**src/rtl/tx_arbiter_pkg.sv**
```systemverilog
`default_nettype none
// ============================================================================
// Module   : tx_arbiter_pkg
// Purpose  : Shared defaults, FSM encoding and counter width for tx_arbiter.
// Revision : 1.0
// ============================================================================
package tx_arbiter_pkg;

  localparam int NUM_CH_DEF = 4;
  localparam int DATA_W_DEF = 32;
  localparam int DROP_CNT_W = 16;

  typedef enum logic [0:0] {
    IDLE = 1'b0,
    SEND = 1'b1
  } arb_state_t;

endpackage
`default_nettype wire

```
**src/rtl/tx_arbiter_if.sv**
```systemverilog
`default_nettype none
// ============================================================================
// Module   : tx_arbiter_if
// Purpose  : Granted-word handshake between tx_arbiter and the downstream mux.
// Revision : 1.0
// ============================================================================
interface tx_arbiter_if
  import tx_arbiter_pkg::*;
#(
  parameter int NUM_CH = NUM_CH_DEF,
  parameter int DATA_W = DATA_W_DEF
);
  localparam int CH_W = $clog2(NUM_CH);

  logic              tx_dv_out;
  logic [DATA_W-1:0] tx_data;
  logic [CH_W-1:0]   tx_chan;
  logic              tx_ready;

  modport master (output tx_dv_out, output tx_data, output tx_chan, input tx_ready);
  modport slave  (input tx_dv_out, input tx_data, input tx_chan, output tx_ready);

endinterface
`default_nettype wire

```
**src/rtl/tx_arbiter_rr_select.sv**
```systemverilog
`default_nettype none
// ============================================================================
// Module   : rr_select
// Purpose  : Combinational round-robin pick, searching upward from last_grant+1.
// Revision : 1.0
// ============================================================================
module rr_select
  import tx_arbiter_pkg::*;
#(
  parameter int NUM_CH = NUM_CH_DEF,
  parameter int CH_W   = $clog2(NUM_CH)
) (
  input  logic [NUM_CH-1:0] pending,
  input  logic [CH_W-1:0]   last_grant,
  output logic [CH_W-1:0]   grant,
  output logic              any
);

  always_comb begin
    int idx;
    grant = '0;
    any   = |pending;
    // Walk from the farthest offset back to the nearest so the nearest hit wins.
    for (int off = NUM_CH; off >= 1; off--) begin
      idx = int'(last_grant) + off;
      if (idx >= NUM_CH) idx = idx - NUM_CH;
      if (pending[CH_W'(idx)]) grant = CH_W'(idx);
    end
  end

endmodule
`default_nettype wire

```
**src/rtl/tx_arbiter.sv**
```systemverilog
`default_nettype none
// ============================================================================
// Module   : tx_arbiter
// Purpose  : Per-channel one-deep holding, round-robin grant to a ready/valid tx.
// Revision : 1.0
// ============================================================================
module tx_arbiter
  import tx_arbiter_pkg::*;
#(
  parameter int NUM_CH = NUM_CH_DEF,
  parameter int DATA_W = DATA_W_DEF
) (
  input  logic                     clk,
  input  logic                     reset,
  input  logic [NUM_CH-1:0]        req_dv,
  input  logic [NUM_CH*DATA_W-1:0] req_data,
  input  logic                     ovf_clr,
  output logic [NUM_CH-1:0]        ovf,
  output logic [DROP_CNT_W-1:0]    drop_cnt,
  tx_arbiter_if.master             tx
);

  localparam int CH_W = $clog2(NUM_CH);

  arb_state_t                     state;
  logic [CH_W-1:0]                last_grant;
  logic [NUM_CH-1:0]              pending;
  logic [NUM_CH-1:0][DATA_W-1:0]  hold;

  logic [NUM_CH-1:0]              clear_mask;
  logic [NUM_CH-1:0]              capture_mask;
  logic [NUM_CH-1:0]              drop_mask;
  logic [DROP_CNT_W:0]            drop_k;
  logic [DROP_CNT_W:0]            drop_sum;
  logic [CH_W-1:0]                rr_grant;
  logic                           rr_any;

  rr_select #(
    .NUM_CH (NUM_CH),
    .CH_W   (CH_W)
  ) u_rr_select (
    .pending    (pending),
    .last_grant (last_grant),
    .grant      (rr_grant),
    .any        (rr_any)
  );

  // A channel being accepted this cycle can take a fresh word without overflowing.
  always_comb begin
    clear_mask = '0;
    if (state == SEND && tx.tx_ready) clear_mask[tx.tx_chan] = 1'b1;
    capture_mask = req_dv & (~pending | clear_mask);
    drop_mask    = req_dv & pending & ~clear_mask;
    drop_k       = '0;
    for (int i = 0; i < NUM_CH; i++) begin
      drop_k = drop_k + {{DROP_CNT_W{1'b0}}, drop_mask[i]};
    end
    drop_sum = (ovf_clr ? {(DROP_CNT_W+1){1'b0}} : {1'b0, drop_cnt}) + drop_k;
  end

  always_ff @(posedge clk) begin
    if (reset) begin
      pending  <= '0;
      hold     <= '0;
      ovf      <= '0;
      drop_cnt <= '0;
    end else begin
      pending  <= (pending & ~clear_mask) | capture_mask;
      ovf      <= (ovf_clr ? {NUM_CH{1'b0}} : ovf) | drop_mask;
      drop_cnt <= drop_sum[DROP_CNT_W] ? {DROP_CNT_W{1'b1}} : drop_sum[DROP_CNT_W-1:0];
      for (int i = 0; i < NUM_CH; i++) begin
        if (capture_mask[i]) hold[i] <= req_data[i*DATA_W +: DATA_W];
      end
    end
  end

  always_ff @(posedge clk) begin
    if (reset) begin
      state        <= IDLE;
      last_grant   <= CH_W'(NUM_CH - 1);
      tx.tx_dv_out <= 1'b0;
      tx.tx_data   <= '0;
      tx.tx_chan   <= '0;
    end else begin
      case (state)
        IDLE: begin
          if (rr_any) begin
            tx.tx_data   <= hold[rr_grant];
            tx.tx_chan   <= rr_grant;
            tx.tx_dv_out <= 1'b1;
            state        <= SEND;
          end
        end
        SEND: begin
          if (tx.tx_ready) begin
            tx.tx_dv_out <= 1'b0;
            last_grant   <= tx.tx_chan;
            state        <= IDLE;
          end
        end
        default: state <= IDLE;
      endcase
    end
  end

endmodule
`default_nettype wire

```
**src/flat_wrapper.sv**
```systemverilog
// flat-port wrapper written by rule: the top's interface ports become plain ports
module tx_arbiter_flat import tx_arbiter_pkg::*;
#(
  parameter int NUM_CH = NUM_CH_DEF,
  parameter int DATA_W = DATA_W_DEF
)
  (clk, reset, req_dv, req_data, ovf_clr, ovf, drop_cnt, tx_tx_dv_out, tx_tx_data, tx_tx_chan, tx_tx_ready);
  tx_arbiter_if #(.NUM_CH(NUM_CH), .DATA_W(DATA_W)) tx_i ();
  input  logic clk;
  input  logic reset;
  input  logic [NUM_CH-1:0] req_dv;
  input  logic [NUM_CH*DATA_W-1:0] req_data;
  input  logic ovf_clr;
  output logic [NUM_CH-1:0] ovf;
  output logic [DROP_CNT_W-1:0] drop_cnt;
  output wire logic [$bits(tx_i.tx_dv_out)-1:0] tx_tx_dv_out;
  output wire logic [$bits(tx_i.tx_data)-1:0] tx_tx_data;
  output wire logic [$bits(tx_i.tx_chan)-1:0] tx_tx_chan;
  input wire logic [$bits(tx_i.tx_ready)-1:0] tx_tx_ready;
  assign tx_tx_dv_out = tx_i.tx_dv_out;
  assign tx_tx_data = tx_i.tx_data;
  assign tx_tx_chan = tx_i.tx_chan;
  assign tx_i.tx_ready = tx_tx_ready;
  tx_arbiter #(.NUM_CH(NUM_CH), .DATA_W(DATA_W)) u_core (.clk(clk), .reset(reset), .req_dv(req_dv), .req_data(req_data), .ovf_clr(ovf_clr), .ovf(ovf), .drop_cnt(drop_cnt), .tx(tx_i));
endmodule
```
**config.mk**
```make
export PLATFORM = ihp-sg13g2
export DESIGN_NAME = tx_arbiter_flat
export DESIGN_NICKNAME = d
export VERILOG_FILES = /design/src/rtl/tx_arbiter_pkg.sv /design/src/rtl/tx_arbiter_if.sv /design/src/rtl/tx_arbiter_rr_select.sv /design/src/rtl/tx_arbiter.sv /design/src/flat_wrapper.sv
export SDC_FILE = /design/constraint.sdc
export NUM_CORES = 1
export LEC_CHECK = 0
export ABC_AREA = 1
export BUFFER_PORTS_ARGS = -buffer_cell sg13g2_buf_2
export CORE_MARGIN = 20
export CORE_UTILIZATION = 56
export DETAILED_ROUTE_END_ITERATION = 8
export HOLD_SLACK_MARGIN = 0.05
export PLACE_DENSITY_LB_ADDON = 0.05
export SLEW_MARGIN = 20
export SYNTH_ARGS = -nofsm -noshare
export SYNTH_HDL_FRONTEND = slang
export SYNTH_SLANG_ARGS = --single-unit
export TNS_END_PERCENT = 5
```
**constraint.sdc**
```tcl
create_clock -name clk -period 3.15 [get_ports clk]
set_input_delay 0.7875 -clock clk [delete_from_list [all_inputs] [get_ports clk]]
set_output_delay 0.7875 -clock clk [all_outputs]
set_load 0.02 [all_outputs]
```
==> impl_metrics.ini, run 1 <==
[outcome]
run_status = finished with violations
failing_checks = fanout limit

[routing]
totalWireLength_um = 34840
drtIter0Drc = 331
wl_metal4_um = 869
drtAntennaViolNets = 0
wl_metal2_um = 18520
avgViaCountPerCell = 5.354
drt-pass1-iter-count = 4
dr_total_vias = 8203
metal3RoutedLength_um = 15450
drc_markers = 0
routed_wire_length_per_instance_um = 22.74

[setup_path]
critPathTopFamily = simple AND/OR/NAND/NOR gates
cell_depth_of_the_worst_flop_to_flop_path = 21
cpMaxStageDelayCell = buf_1
worst_endpoint_required_time_ns = 3.39
critPathMostFrequentCell = nand2_2
worst_setup_path_end_kind = register
regToRegStartpoint = u_core.tx.tx_chan[0]
path_cells = buf_2 -> nand2_2 -> inv_4 -> nand2_1 -> nand3_1 -> nand2_2 -> nand2_2 -> nand2b_2 -> nand2_1 -> nand2_1 -> nand2_2 -> nor2b_2 -> nand2_2 -> nand2_2 -> nand2_2 -> nand2_2 -> nand4_1 -> nor3_2 -> nand4_1 -> nor3_2 -> nand3_1 -> buf_1 -> a21oi_1
cpPeakStageDelay_ns = 0.22
critical_path.reg2reg.endpoint = u_core.drop_cnt[2]
path_class = input pin to register
cp.depth = 23
crit_fanout = 8
start_kind = input pin
worst-r2r-setup-slack_ns = 0.65
worstPathBufferInverterCount = 3
worst_ep_arrival_time_ns = 2.97

[worst_hold_path]
hold_end = u_core.hold[15]
hold_path_start = u_core.hold[15]
min_delay_path_depth = 2
min-delay-path-class = register to register

[clock_tree]
number_of_hold_buffers_added_after_cts = 0
cts_sinks = 190
cts_resized = 0
clk_root_buffer_cell = buf_8
clk_latency_ns = 0.37
cts.clk_slew.worst_paths_ns = 0.03
clock_tree.buffer_depth = 3
cts.repair_timing.setup_buffer_count = 0
cts_tree = done
cts.htree.levels = 5
tritoncts.num_buffers = 49

[sta]
timing.fmax_mhz = 366.1
timing_hold_violations_final = 0
layout_setup_ws_ns = 0.4183
rsz0062_at_grt = no
finClkSkew_ns = 0.003799
slew_headroom = 0.8617
period_needed_ns = 2.732
setup_violations = 0
fanout_violations = 1
timing_max_transition_violations_final = 0
holdWs_ns = 0.2860
tns_ns = 0
final_min_period_over_clock_period = 0.8672
tightest_slew_ns = 0.3468

[run]
max-cap-violations = 0

[global_route]
antenna_found_initial = 0
vias_in_the_first_global_route = 8408
global_route_wire_length_before_repair_um = 53950
overflow = 0
grt_util_all_layers = 0.1027
grt_start_max_net_pins = 17

[synth]
synth.distinct_cells = 29
register_bit_total_from_synthesis = 190
netlist.top_cell.by_area = dfrbpq_1
synth.yosys.warnings = 1
synth.yosys.seq_area_share = 0.5565
synth_cells = 1073
synth_top_cells_by_area = dfrbpq_1 56%, a21oi_1 13%, o21ai_1 9.5%
synthesis.area_per_instance_um2 = 15.59
synthDominantCellAreaShare = 0.5565
synth_flop_cell = dfrbpq_1
synthesis.area_mm2 = 0.01673

[placed_design]
io_buffer_count = 190
dp_hpwl_um = 27800
place.gp.congestion = 0.5502
pre_cts_ws_ns = 0.04474

[floorplan]
design.portCount = 191
rows = 45
die_x_um = 212.8
die_y_um = 212.8
fp.dieArea_mm2 = 0.04530
initial_core_util = 0.5707
core_mm2 = 0.02931
tap_cells = 0

[finish]
multi_input_area_mm2 = 0.005880
antenna_cells = 0
layout-area-overhead-vs-synth_pct = 28.43
final-seq-area_mm2 = 0.009308
postLayoutCoreUtil = 0.7329
finalNetCount = 1668
final.fill_count = 1392
drive_gt1_frac = 0.1789

[pwr]
total_leakage_power_nw = 613.2
power.switching_fraction = 0.2063
cell_internal_pwr_mw = 5.357
worst_ir_drop_vdd_mv = 6.949
clock_power_share = 0.330
share_comb_of_total_power = 0.137
power_switching_mw = 1.393
power.sequential.fraction = 0.533
cellPowerDensity_mw_per_mm2 = 314.2
==> through the flow <==
step / instance area [um^2] / total power, mW / cells
CTS: 21480 / 6.770 / 1532
global route: 21480 / 7.000 / 1532
finish: 21480 / 6.750 / 1532
detailed placement: 19970 / 4.534 / 1481
global placement: 19970 / 4.515 / 1481
floorplan: 18100 / 4.196 / 1262
==> power by group through the flow <==
stage          sequential, mW  clock (mW)  combinational (mW)
3_3_place_gp             3.62           0               0.898
6_report                 3.60        2.23               0.925
5_1_grt                  3.61        2.35                1.04
4_1_cts                  3.60        2.25               0.921
3_5_place_dp             3.62           0               0.912
2_1_floorplan            3.65           0               0.543
==> sequential cells by signal, indices dropped and copies added, names as in the netlist <==
signal and count:
u_core.tx.tx_data 32, u_core.tx.tx_chan 2, u_core.state 1, u_core.tx.tx_dv_out 1
u_core.last_grant 2, u_core.hold 128, u_core.drop_cnt 16, u_core.ovf 4
u_core.pending 4
==> cell usage after synthesis, types with 3 or more instances <==
master and instances:
a21oi_1 243, dfrbpq_1 190, o21ai_1 176, inv_1 151
buf_1 80, nand2_1 69, nor2_1 50, a22oi_1 32
nand2_2 12, a21oi_2 11, nor2b_1 11, nand3_1 9
xnor2_1 9, nand2b_1 5, a21o_1 3, nand4_1 3
nor3_2 3
==> worst min-delay path, cell delays in order, from the launching register on <==
cell and delay (ns):
dfrbpq_1 0.17, inv_1 0.03, a21oi_1 0.05
==> placed cells by master, fill, tap and decap left out, types with 12 or more instances in the layout <==
| cell | netlist | layout |
|---|---|---|
| a21oi_1 | 243 | 243 |
| a22oi_1 | 32 | 32 |
| buf_1 | 80 | 111 |
| buf_16 | 1 | 16 |
| buf_2 | 1 | 193 |
| buf_8 | 1 | 33 |
| dfrbpq_1 | 190 | 190 |
| inv_1 | 151 | 153 |
| nand2_1 | 69 | 69 |
| nand2_2 | 12 | 12 |
| nor2_1 | 50 | 50 |
| o21ai_1 | 176 | 176 |
| tiehi | 1 | 190 |
==> how the worst max path moves through the flow <==
| stage | start | to | slack, ns |
|---|---|---|---|
| finish | tx_tx_ready | u_core.drop_cnt[2] | 0.42 |
| global route | tx_tx_ready | u_core.drop_cnt[1] | 0.20 |
| CTS | tx_tx_ready | u_core.drop_cnt[2] | 0.43 |
| detailed placement | tx_tx_ready | u_core.drop_cnt[2] | 0.04 |
| global placement | tx_tx_ready | u_core.drop_cnt[0] | 0.14 |
| floorplan | tx_tx_ready | u_core.drop_cnt[10] | 0.49 |
==> cell type report <==
class | count | area share
inverter | 153 | 0.03927
tie | 190 | 0.06419
sequential | 190 | 0.4333
multi-input combinational | 644 | 0.2737
clock inverter | 2 | 0.0005068
clock buffer | 49 | 0.07002
timing repair buffer | 304 | 0.1190
==> cell families after synthesis <==
kind of cell | Yosys count | synth area share
simple gates | 168 | 0.08212
xor+xnor | 11 | 0.009546
compound gates | 465 | 0.2598
buf+inv | 238 | 0.09156
other cells | 1 | 0.0004339
flops | 190 | 0.5565
==> per-layer routing <==
metal / GRT usage / part of all wire
Metal3: 0.1611 / 0.44
Metal2: 0.2602 / 0.53
Metal4: 0.0007891 / 0.025
Metal5: 0 / 0
Note: power is estimated with default switching activity, not from simulation.
==> run 2, diff against run 1 <==
--- a/config.mk
+++ b/config.mk
@@ -11,6 +11,7 @@
 export CORE_UTILIZATION = 56
 export DETAILED_ROUTE_END_ITERATION = 8
 export HOLD_SLACK_MARGIN = 0.05
+export MAX_ROUTING_LAYER = Metal4
 export PLACE_DENSITY_LB_ADDON = 0.05
 export SLEW_MARGIN = 20
 export SYNTH_ARGS = -nofsm -noshare
==> impl_metrics.ini, run 2 (same netlist as run 1, synthesis figures left out) <==
[finish]
largest_register_ff_count = 128
antenna_cells = 0
final_common_cell = a21oi_1
registers.top_by_ff_count = u_core.hold
postLayoutCellArea_mm2 = 0.02148
drive_gt1_frac = 0.1789
final.fill_count = 1392
finalNetCount = 1668
largestRegisters = u_core.hold (128), u_core.tx.tx_data (32), u_core.drop_cnt (16)
final_cell_mix = 243 x a21oi_1, 193 x buf_2, 190 x dfrbpq_1, 190 x tiehi, 176 x o21ai_1
layout-area-overhead-vs-synth_pct = 28.43

[floorplan]
fp.dieArea_mm2 = 0.04530
die_x_um = 212.8
initial_core_util = 0.5707
die_y_um = 212.8
tap_cells = 0
design.portCount = 191
core_mm2 = 0.02931
rows = 45

[pwr]
cellPowerDensity_mw_per_mm2 = 314.2
power_switching_mw = 1.392
total_leakage_power_nw = 613.2
cell_internal_pwr_mw = 5.357
worst_ir_drop_vdd_mv = 6.952
clock_power_share = 0.331
power.switching_fraction = 0.2062
power.sequential.fraction = 0.533
share_comb_of_total_power = 0.137

[routing]
drtIter0Drc = 301
drc_markers = 0
avgViaCountPerCell = 5.330
drt-pass1-iter-count = 4
totalWireLength_um = 34810
drtAntennaViolNets = 0
routed_wire_length_per_instance_um = 22.72
dr_total_vias = 8165

[setup_path]
cpPeakStageDelay_ns = 0.22
cpMaxStageDelayCell = buf_1
worst_ep_arrival_time_ns = 2.97
worst_setup_path_end_kind = register
critPathTopFamily = simple AND/OR/NAND/NOR gates
worst_endpoint_required_time_ns = 3.39
path_cells = buf_2 -> nand2_2 -> inv_4 -> nand2_1 -> nand3_1 -> nand2_2 -> nand2_2 -> nand2b_2 -> nand2_1 -> nand2_1 -> nand2_2 -> nor2b_2 -> nand2_2 -> nand2_2 -> nand2_2 -> nand2_2 -> nand4_1 -> nor3_2 -> nand4_1 -> nor3_2 -> nand3_1 -> buf_1 -> a21oi_1
path_class = input pin to register
crit_fanout = 8
start_kind = input pin
critPathMostFrequentCell = nand2_2
worstPathBufferInverterCount = 3

[global_route]
global_route_wire_length_before_repair_um = 54010
overflow = 0
antenna_found_initial = 0
grt_util_all_layers = 0.1425
grt_start_max_net_pins = 17
vias_in_the_first_global_route = 8470

[clock_tree]
cts_sinks = 190
tritoncts.num_buffers = 49
cts.clk_slew.worst_paths_ns = 0.03
cts.repair_timing.setup_buffer_count = 0
cts_tree = done
clock_tree.buffer_depth = 3
clk_latency_ns = 0.37
number_of_hold_buffers_added_after_cts = 0
clk_root_buffer_cell = buf_8
cts_resized = 0
cts.htree.levels = 5

[placed_design]
place.gp.congestion = 0.6886
placed_area_mm2 = 0.01997
io_buffer_count = 190
dp_hpwl_um = 27800

[sta]
timing_hold_violations_final = 0
final_min_period_over_clock_period = 0.8658
setup_violations = 0
rsz0062_at_grt = no
timing.fmax_mhz = 366.7
timing_max_transition_violations_final = 0
tightest_slew_ns = 0.3486
fanout_violations = 1
finClkSkew_ns = 0.004913
tns_ns = 0
period_needed_ns = 2.727
slew_headroom = 0.8610

[outcome]
run_status = finished with violations
failing_checks = fanout limit

[worst_hold_path]
min-delay-path-class = register to register

[run]
max-cap-violations = 0
-- run 2: worst min-delay path: cells and delay by family, from the launching register on --
kind,cells,cell delay [ns]
compound gates,1,0.05
flops,1,0.17
buf+inv,1,0.03
-- run 2: per-stage QoR --
step,setup slack (ns),instances,hold WS (ns),power [mW],util
after floorplan,0.4928,1262,0.2668,4.196,-
after global placement,0.1422,1481,0.2770,4.515,0.6812
after detailed placement,0.04474,1481,0.2791,4.534,0.6812
after CTS,0.4331,1532,0.2875,6.770,0.7329
after global routing,0.2003,1532,0.2947,6.999,0.7329
final,0.4228,1532,0.2859,6.749,0.7329
-- run 2: path summary, 6_finish.rpt --
path	depth (start not counted)	startpoint	slack, ns	endpoint
setup reg to reg	21	u_core.tx.tx_chan[0]	0.65	u_core.drop_cnt[2]
setup / recovery	23	tx_tx_ready	0.42	u_core.drop_cnt[2]
hold reg to reg	2	u_core.hold[26]	0.29	u_core.hold[26]
hold / removal	2	u_core.hold[26]	0.29	u_core.hold[26]
-- run 2: final cells by class --
| class | count | area [um^2] | share of cell area |
|---|---|---|---|
| clock buffers | 49 | 1504 | 0.07002 |
| flip-flops and latches | 190 | 9308 | 0.4333 |
| inverters | 153 | 843.7 | 0.03927 |
| repair buffers | 304 | 2556 | 0.1190 |
| multi-input cells | 644 | 5880 | 0.2737 |
| clock inverters | 2 | 10.89 | 0.0005068 |
| tie cells | 190 | 1379 | 0.06419 |
-- run 2: layer usage --
layer	vias to the layer above	track usage	wire length [um]
Metal1	4453	-	-
Metal2	3580	0.2599	18540
Metal3	132	0.1612	15480
Metal4	0	0.0007891	785
Metal5	-	-	0
-- run 2: power groups by stage --
stage	combinational, mW	sequential [mW]	clock, mW
6_report	0.922	3.60	2.23
5_1_grt	1.04	3.61	2.35
4_1_cts	0.921	3.60	2.25
3_5_place_dp	0.912	3.62	0
3_3_place_gp	0.898	3.62	0
2_1_floorplan	0.543	3.65	0
